$ cat config.mk
export PLATFORM = asap7
export DESIGN_NAME = pir_motion_conditioner
export DESIGN_NICKNAME = d
export VERILOG_FILES = /design/src/rtl/smart_home_pkg.sv /design/src/rtl/input_synchronizer.sv /design/src/rtl/pir_motion_conditioner.sv
export SDC_FILE = /design/constraint.sdc
export NUM_CORES = 1
export LEC_CHECK = 0
export BUFFER_PORTS_ARGS = -buffer_cell BUFx2_ASAP7_75t_R
export CAP_MARGIN = 20
export CORE_UTILIZATION = 50
export CORNER = TC
export DETAILED_ROUTE_END_ITERATION = 7
export HOLD_SLACK_MARGIN = 2.0
export PLACE_DENSITY = 0.69
export SETUP_SLACK_MARGIN = 50.0
export SLEW_MARGIN = 20
export SYNTH_ARGS = -nofsm -noshare
export SYNTH_HDL_FRONTEND = slang
export SYNTH_SLANG_ARGS = --single-unit
$ cat constraint.sdc
# times in ps, capacitances in fF
create_clock -name clk -period 360 [get_ports clk]
set_input_delay 18 -clock clk [delete_from_list [all_inputs] [get_ports clk]]
set_output_delay 18 -clock clk [all_outputs]
set_load 2 [all_outputs]
$ cat src/rtl/smart_home_pkg.sv
// smart_home_pkg: shared motion-interface state encoding and default timing constants.
package smart_home_pkg;

    typedef enum logic [2:0] {
        IDLE,
        QUALIFY,
        ACTIVE,
        HOLD,
        BLANK,
        FAULT
    } motion_state_t;

    localparam int DEF_SYNC_STAGES     = 2;
    localparam int DEF_DEBOUNCE_CYCLES = 4;
    localparam int DEF_HOLD_CYCLES     = 16;
    localparam int DEF_BLANK_CYCLES    = 8;
    localparam int DEF_STUCK_CYCLES    = 1024;

    function automatic int max2(input int a, input int b);
        return (a > b) ? a : b;
    endfunction

endpackage

$ cat src/rtl/input_synchronizer.sv
// input_synchronizer: multi-flop synchroniser for a single asynchronous input.
module input_synchronizer #(
    parameter int STAGES = 2
) (
    input  logic clk,
    input  logic reset,
    input  logic i_d,
    output logic o_q
);

    logic [STAGES-1:0] r_ff;

    always_ff @(posedge clk or posedge reset) begin
        if (reset) r_ff <= '0;
        else       r_ff <= {r_ff[STAGES-2:0], i_d};
    end

    assign o_q = r_ff[STAGES-1];

endmodule

$ cat src/rtl/pir_motion_conditioner.sv
// pir_motion_conditioner: synchronises, debounces and holds a raw PIR line into a clean
// motion level, with post-hold blanking and stuck-high fault detection.
module pir_motion_conditioner
    import smart_home_pkg::*;
#(
    parameter int SYNC_STAGES     = DEF_SYNC_STAGES,
    parameter int DEBOUNCE_CYCLES = DEF_DEBOUNCE_CYCLES,
    parameter int HOLD_CYCLES     = DEF_HOLD_CYCLES,
    parameter int BLANK_CYCLES    = DEF_BLANK_CYCLES,
    parameter int STUCK_CYCLES    = DEF_STUCK_CYCLES
) (
    input  logic clk,
    input  logic reset,
    input  logic pir_raw,
    input  logic sensor_enable,
    output logic motion_detected,
    output logic motion_event,
    output logic sensor_fault
);

    localparam int CW = $clog2(max2(max2(DEBOUNCE_CYCLES, HOLD_CYCLES),
                                    max2(BLANK_CYCLES, STUCK_CYCLES))) + 1;
    localparam logic [CW-1:0] C_DEB   = CW'(DEBOUNCE_CYCLES - 1);
    localparam logic [CW-1:0] C_HOLD  = CW'(HOLD_CYCLES - 1);
    localparam logic [CW-1:0] C_BLANK = CW'(BLANK_CYCLES - 1);
    localparam logic [CW-1:0] C_STUCK = CW'(STUCK_CYCLES - 1);

    motion_state_t r_state, w_nstate;
    logic [CW-1:0] r_cnt, w_ncnt;
    logic          w_s, w_event;

    input_synchronizer #(.STAGES(SYNC_STAGES)) u_sync (
        .clk   (clk),
        .reset (reset),
        .i_d   (pir_raw),
        .o_q   (w_s)
    );

    // One shared counter; every state change clears it except IDLE->QUALIFY, which counts the first sample.
    always_comb begin
        w_nstate = r_state;
        w_ncnt   = r_cnt + 1'b1;
        if (!sensor_enable) begin
            w_nstate = IDLE;
            w_ncnt   = '0;
        end else begin
            case (r_state)
                IDLE: begin
                    w_nstate = w_s ? ((DEBOUNCE_CYCLES == 1) ? ACTIVE : QUALIFY) : IDLE;
                    w_ncnt   = (w_s && DEBOUNCE_CYCLES != 1) ? CW'(1) : '0;
                end
                QUALIFY: begin
                    if (!w_s)                 begin w_nstate = IDLE;   w_ncnt = '0; end
                    else if (r_cnt == C_DEB)  begin w_nstate = ACTIVE; w_ncnt = '0; end
                end
                ACTIVE: begin
                    if (!w_s)                  begin w_nstate = HOLD;  w_ncnt = '0; end
                    else if (r_cnt == C_STUCK) begin w_nstate = FAULT; w_ncnt = '0; end
                end
                HOLD: begin
                    if (w_s)                  begin w_nstate = ACTIVE; w_ncnt = '0; end
                    else if (r_cnt == C_HOLD) begin w_nstate = BLANK;  w_ncnt = '0; end
                end
                BLANK: begin
                    if (r_cnt == C_BLANK) begin w_nstate = IDLE; w_ncnt = '0; end
                end
                FAULT: begin
                    if (w_s)                  w_ncnt = '0;
                    else if (r_cnt == C_DEB)  begin w_nstate = IDLE; w_ncnt = '0; end
                end
                default: begin
                    w_nstate = IDLE;
                    w_ncnt   = '0;
                end
            endcase
        end
    end

    // A HOLD->ACTIVE retrigger is not a new detection.
    assign w_event = (w_nstate == ACTIVE) && (r_state == IDLE || r_state == QUALIFY);

    always_ff @(posedge clk or posedge reset) begin
        if (reset) begin
            r_state         <= IDLE;
            r_cnt           <= '0;
            motion_detected <= 1'b0;
            motion_event    <= 1'b0;
            sensor_fault    <= 1'b0;
        end else begin
            r_state         <= w_nstate;
            r_cnt           <= w_ncnt;
            motion_detected <= (w_nstate == ACTIVE) || (w_nstate == HOLD);
            motion_event    <= w_event;
            sensor_fault    <= (w_nstate == FAULT);
        end
    end

endmodule
==> reports/metrics.csv, run 1 <==
metric;value;unit
hp-class;in -> async;
slew_viol_final;0;
grt_use_total;6.025;%
drive_gt1_share;32.88;%
yosysSeqAreaShare;42.55;%
post-synth-top-count-cell;DFFASRHQNx1;
clkSinkCount;18;
ys.warnings.count;1;
syn_inst;113;
first_pass_iters;2;
power.leakage;0.01460;uW
p_int;56.94;uW
place_inst;173;
core;30.33;um2
synth_area;16.04;um2
clock_power_share;43.3;%
die_area;58.72;um2
startpoint_type;flip-flop;
grt_pass1_vias;1075;
num_rows;20;
h-tree-depth;1;
post-dp-hpwl;201.3;um
cts_made_buffers;3;
yosys-top-cells-count;DFFASRHQNx1, INVx1, AND4x1, NAND2x1, OR3x1;
antennaDiodeCount;0;
grt_pass1_wl;466;um
cellPowerDensity;4323;nW/um2
swShare;31.29;%
netlist.area_leader.share;42.55;%
vias_per_cell;6.565;
ir_drop;2586;uV
ctsRootBufferMaster;BUFx2;
drtIter0Drc;59;
ys_ff_latch;18;
ys_async_sr_fraction;100.0;%
cp.required;403;ps
gr-total-overflow;0;
setup_violations;0;
worst_slew_pin_slew;151.5;ps
synthTopCellsByArea;DFFASRHQNx1, AND4x1, OR4x1;
whs;4.265;ps
die_w;7.663;um
finalCriticalPeriod;303.3;ps
grt_max_degree;19;
clk_pin_slew;31;ps
yosysTopAreaCell;DFFASRHQNx1;
cap_violations;0;
clock_latency;45;ps
setup_tns;0;ps
status;finished clean;
cts_resized;0;
syn_avg_cell_area;0.1419;um2
p_comb_share;12.9;%
cts_tree;done;
area_growth;19.55;%
final_hold_viol_count;0;
stdcell_count;186;
nNetsFinal;151;
synth_cell_types;28;
rsz0062_at_grt;no;
finalClockSkew;3.866;ps
period_share;84.25;%
vias;1221;
die_h;7.663;um
worst-path-max-fanout;9;
critPathArrivalTime;346;ps
synth_top_flop_cell;DFFASRHQNx1;
max_freq;3.297;GHz
port_buffers;6;
start_util;52.89;%
gp_congestion;0.4583;
wl;274;um
ios;7;
endpoint_kind;flip-flop;
wl_per_cell;1.473;um
relSlewSlack;52.65;%
route.detailed.drc;0;
ctsLongestPathBuffers;2;
seqPwrFrac;43.8;%
antenna_left;0;
crit_type;reg -> reg;
p_switching;25.94;uW
through the flow:
stage / setup WS [ps] / instance area [um2] / total power, uW / util, %
final: 56.69 / 19.17 / 82.89 / 63.22
after global routing: 51.54 / 19.17 / 85.48 / 63.22
after CTS: 54.46 / 18.74 / 83.00 / 61.78
after detailed placement: 57.77 / 18.05 / 47.27 / 59.52
after global placement: 60.24 / 18.05 / 47.16 / 59.52
after floorplan: 72.40 / 16.78 / 46.12 / -
final timing paths:
check                                       to      startpoint  slack, ps  cells past startpoint
worst max-delay path                  r_cnt[9]        r_cnt[6]         57                      5
worst min-delay path            u_sync.r_ff[0]           reset          4                      2
worst max register to register        r_cnt[9]        r_cnt[6]         57                      5
worst min register to register  u_sync.r_ff[1]  u_sync.r_ff[0]         47                      1
max in group asynchronous             r_cnt[1]           reset        328                      2
min in group clk                    r_state[2]   sensor_enable          9                      3
registers in the layout, summed over array words and instances (netlist names):
name and cells:
r_cnt 11, r_state 2, u_sync.r_ff 2, motion_detected 1, motion_event 1, sensor_fault 1
power by group through the flow:
stage | Clock [uW] | Sequential, uW | Combinational, uW
finish | 35.9 | 36.3 | 10.7
global route | 37.8 | 36.4 | 11.3
CTS | 36.2 | 36.3 | 10.5
detailed placement | 0 | 37.5 | 9.75
global placement | 0 | 37.5 | 9.65
floorplan | 0 | 36.7 | 9.38
kinds of logic (layout without fill, tap and decap cells):
family / count (synthesis) / count (layout) / share of synthesized area (%)
other: 1 / 18 / 0.2727
DFF: 18 / 18 / 42.55
and+or+nand+nor: 61 / 61 / 38.27
buffers and inverters: 18 / 34 / 6.727
AOI/OAI and AO/OA: 12 / 12 / 9.182
xor gates and xnor gates: 3 / 3 / 3.000
timing repair:
action	4_1_cts	5_1_grt
endpoints found under the hold margin	5	0
setup buffers	0	5
hold buffers	4	0
endpoints found under the setup margin	0	9
area by class of cell:
type	instances	area, um2
Fill cell	149	11.15
Multi-Input combinational cell	76	8.092
Sequential cell	18	6.823
Timing Repair Buffer	17	1.341
Tap cell	40	1.166
Tie cell	18	0.7873
Inverter	13	0.5686
Clock buffer	4	0.3937
placed cells by master (no fill, tap or decap), drive strengths merged:
master / synthesis / final
NOR3: 1 / 1
AO221: 1 / 1
NOR2: 3 / 3
INV: 13 / 13
BUF: 5 / 21
NAND2: 8 / 8
OAI22: 1 / 1
AND5: 2 / 2
DFFASRHQN: 18 / 18
AND3: 8 / 8
XOR2: 2 / 2
OR5: 2 / 2
OAI21: 2 / 2
OR3: 8 / 8
OR4: 8 / 8
AO21: 1 / 1
XNOR2: 1 / 1
OA221: 1 / 1
AND2: 1 / 1
AND4: 15 / 15
OA211: 1 / 1
OA21: 5 / 5
TIEHI: 1 / 18
OR2: 5 / 5
metal layers:
metal  vias to the layer above  global-route usage, %  routed length [um]  part of all wire [%]
M2                         688                  14.69                 109                    40
M3                          64                  11.74                 134                    49
M1                         459                      -                   -                     -
M6                           0                      0                   0                     0
M7                           -                      0                   0                     0
M5                           0                  1.515                   5                   1.8
M4                          10                  1.555                  24                   8.8
critical path, stage by stage (launching register included):
cell	delay, ps
DFFASRHQNx1	82
OR4x1	52
OR4x1	50
AND2x2	28
OR4x2	60
AND4x2	27
No activity file was read; power rests on OpenSTA's default activity.
==> inputs of run 2 (changes only) <==
Clock period 360 ps to 280 ps, I/O delays scaled along.
==> reports/metrics.csv, run 2 (synthesized netlist as in run 1, its figures left out) <==
metric;value;unit;change
p_switching;34.48;uW;+33%
critical_path.startpoint;r_cnt[6];;
swShare;31.56;%;+0.27 points
num_rows;20;;unchanged
p_comb_share;14.9;%;+2.0 points
cts_tree;done;;
rr_endpoint;r_cnt[0];;
path_cells;OR4x1 > OR4x1 > AND2x2 > OR5x1 > OA211x2;;
power.leakage;0.02028;uW;+39%
finalClockSkew;3.864;ps;-0.002150 ps
vias;1349;;+10%
rsz0062_at_grt;yes;;
drive_gt1_share;45.61;%;+13 points
whs_path_depth;3;;
final_hold_viol_count;0;;unchanged
wl;340;um;+24%
die_area;58.72;um2;unchanged
first_pass_iters;2;;unchanged
vias_per_cell;6.393;;-2.6%
cellPowerDensity;5053;nW/um2;+17%
h-tree-depth;1;;unchanged
ios;7;;unchanged
wl_per_cell;1.611;um;+9.4%
largest_reg_flops;11;;unchanged
clock_latency;46;ps;about the same
post-dp-hpwl;223.2;um;+11%
place_inst;190;;+9.8%
ir_drop;3226;uV;+25%
drtIter0Drc;22;;-63%
seqPwrFrac;42.3;%;-1.5 points
status;finished clean;;
grt_use_total;7.512;%;+1.5 points
period_share;97.65;%;+13 points
cp.required;325;ps;-78 ps
slowest_stage;DFFASRHQNx1;;
cap_violations;0;;unchanged
clkSinkCount;18;;unchanged
slowest_delay;76;ps;-6 ps
ff2ff_path_depth;5;;unchanged
route.detailed.drc;0;;unchanged
crit_type;reg -> reg;;
layout_commonest_cell;BUFx3;;
slew_viol_final;0;;unchanged
setup_tns;0;ps;unchanged
layout_common_cells;BUFx3, DFFASRHQNx1, TIEHIx1;;
reg_top3;r_cnt (11), r_state (2), u_sync.r_ff (2);;
rrSetupSlack;7;ps;-50 ps
area_growth;34.82;%;
ctsLongestPathBuffers;2;;unchanged
endpoint_kind;flip-flop;;
grt_pass1_vias;1274;;+19%
grt_pass1_wl;565;um;+21%
cts_made_buffers;3;;unchanged
core;30.33;um2;unchanged
gp_congestion;0.4814;;+5.0%
worst_slew_pin_slew;155.3;ps;+3.807 ps
clk_pin_slew;32;ps;about the same
antenna_left;0;;unchanged
max_freq;3.657;GHz;+11%
gr-total-overflow;0;;unchanged
r2r_start;r_cnt[6];;
antennaDiodeCount;0;;unchanged
worst-path-max-fanout;4;;-5
finalCriticalPeriod;273.4;ps;-29.88 ps
top_register;r_cnt;;
clock_power_share;42.8;%;-0.5 points
crit_end;r_cnt[0];;
stdcell_count;211;;+13%
setup_violations;0;;unchanged
nNetsFinal;176;;+17%
port_buffers;6;;unchanged
grt_max_degree;19;;unchanged
p_int;74.76;uW;+31%
cpMostUsedCell;OR4x1;;
ctsRootBufferMaster;BUFx2;;
die_w;7.663;um;unchanged
relSlewSlack;51.46;%;-1.2 points
hp-class;in -> reg;;
startpoint_type;flip-flop;;
critPathArrivalTime;318;ps;-28 ps
die_h;7.663;um;unchanged
start_util;52.89;%;unchanged
[run 2: cell count changes in the layout (fill, tap and decap cells not counted), moves of 3 or more]
cell    previous run  this run
INVx2              0         3
BUFx6f             0         3
INVx1             13        10
AND4x1             9         6
AND4x2             6         9
BUFx3              7        27
[run 2: what timing repair did]
action / CTS / global route
gates cloned: 1 / 0
hold endpoints to repair: 23 / 0
setup buffers: 9 / 2
resized for setup: 4 / 2
setup endpoints to repair: 16 / 16
pin swaps: 16 / 3
hold buffers: 5 / 0
[run 2: how the worst min path moves through the flow]
stage / startpoint / to / slack (ps)
floorplan: pir_raw / u_sync.r_ff[0] / 4
global placement: pir_raw / u_sync.r_ff[0] / 19
detailed placement: pir_raw / u_sync.r_ff[0] / 19
CTS: sensor_enable / r_state[2] / 4
global route: sensor_enable / r_state[0] / 3
finish: sensor_enable / r_state[2] / 6
[run 2: power groups by stage]
stage	logic (uW)	clock network (uW)	registers [uW]
final	16.3	46.8	46.2
after floorplan	12.1	0	47.3
after global routing	17.1	50.0	46.2
after global placement	13.8	0	48.0
after detailed placement	13.9	0	48.0
after CTS	16.0	47.2	46.2
[run 2: layout make-up]
class                   instances  area (um2)
inverters                      13      0.6124
well taps                      40       1.166
multi-input cells              77       8.238
tie cells                      18      0.7873
flip-flops and latches         18       6.823
clock buffers                   4      0.3937
repair buffers                 41       3.601
fillers                       151       8.704
[run 2: metrics by stage]
step	total power [uW]	utilization (%)	instance area (um2)	setup slack, ps	hold slack [ps]
finish	109.3	71.30	21.62	6.575	5.766
CTS	109.4	70.63	21.42	8.386	4.390
global route	113.3	71.30	21.62	3.668	2.778
floorplan	59.40	-	16.81	-4.498	3.624
global placement	61.76	64.71	19.62	8.633	19.46
detailed placement	61.88	64.71	19.62	6.045	19.49
[run 2: critical path, delay by kind of cell (launching register included)]
| kind | cells | cell delay, ps |
|---|---|---|
| flops | 1 | 76 |
| compound gates | 1 | 39 |
| simple gates | 4 | 157 |
[run 2: per-layer routing]
layer | track usage [%] | share of wire [%] | up-vias | wire (um)
M1 | - | - | 512 | -
M2 | 14.52 | 34 | 760 | 116
M3 | 17.95 | 57 | 70 | 194
M4 | 1.625 | 7.1 | 7 | 24
M5 | 1.948 | 1.5 | 0 | 5
M6 | 0 | 0 | 0 | 0
M7 | 0 | 0 | - | 0
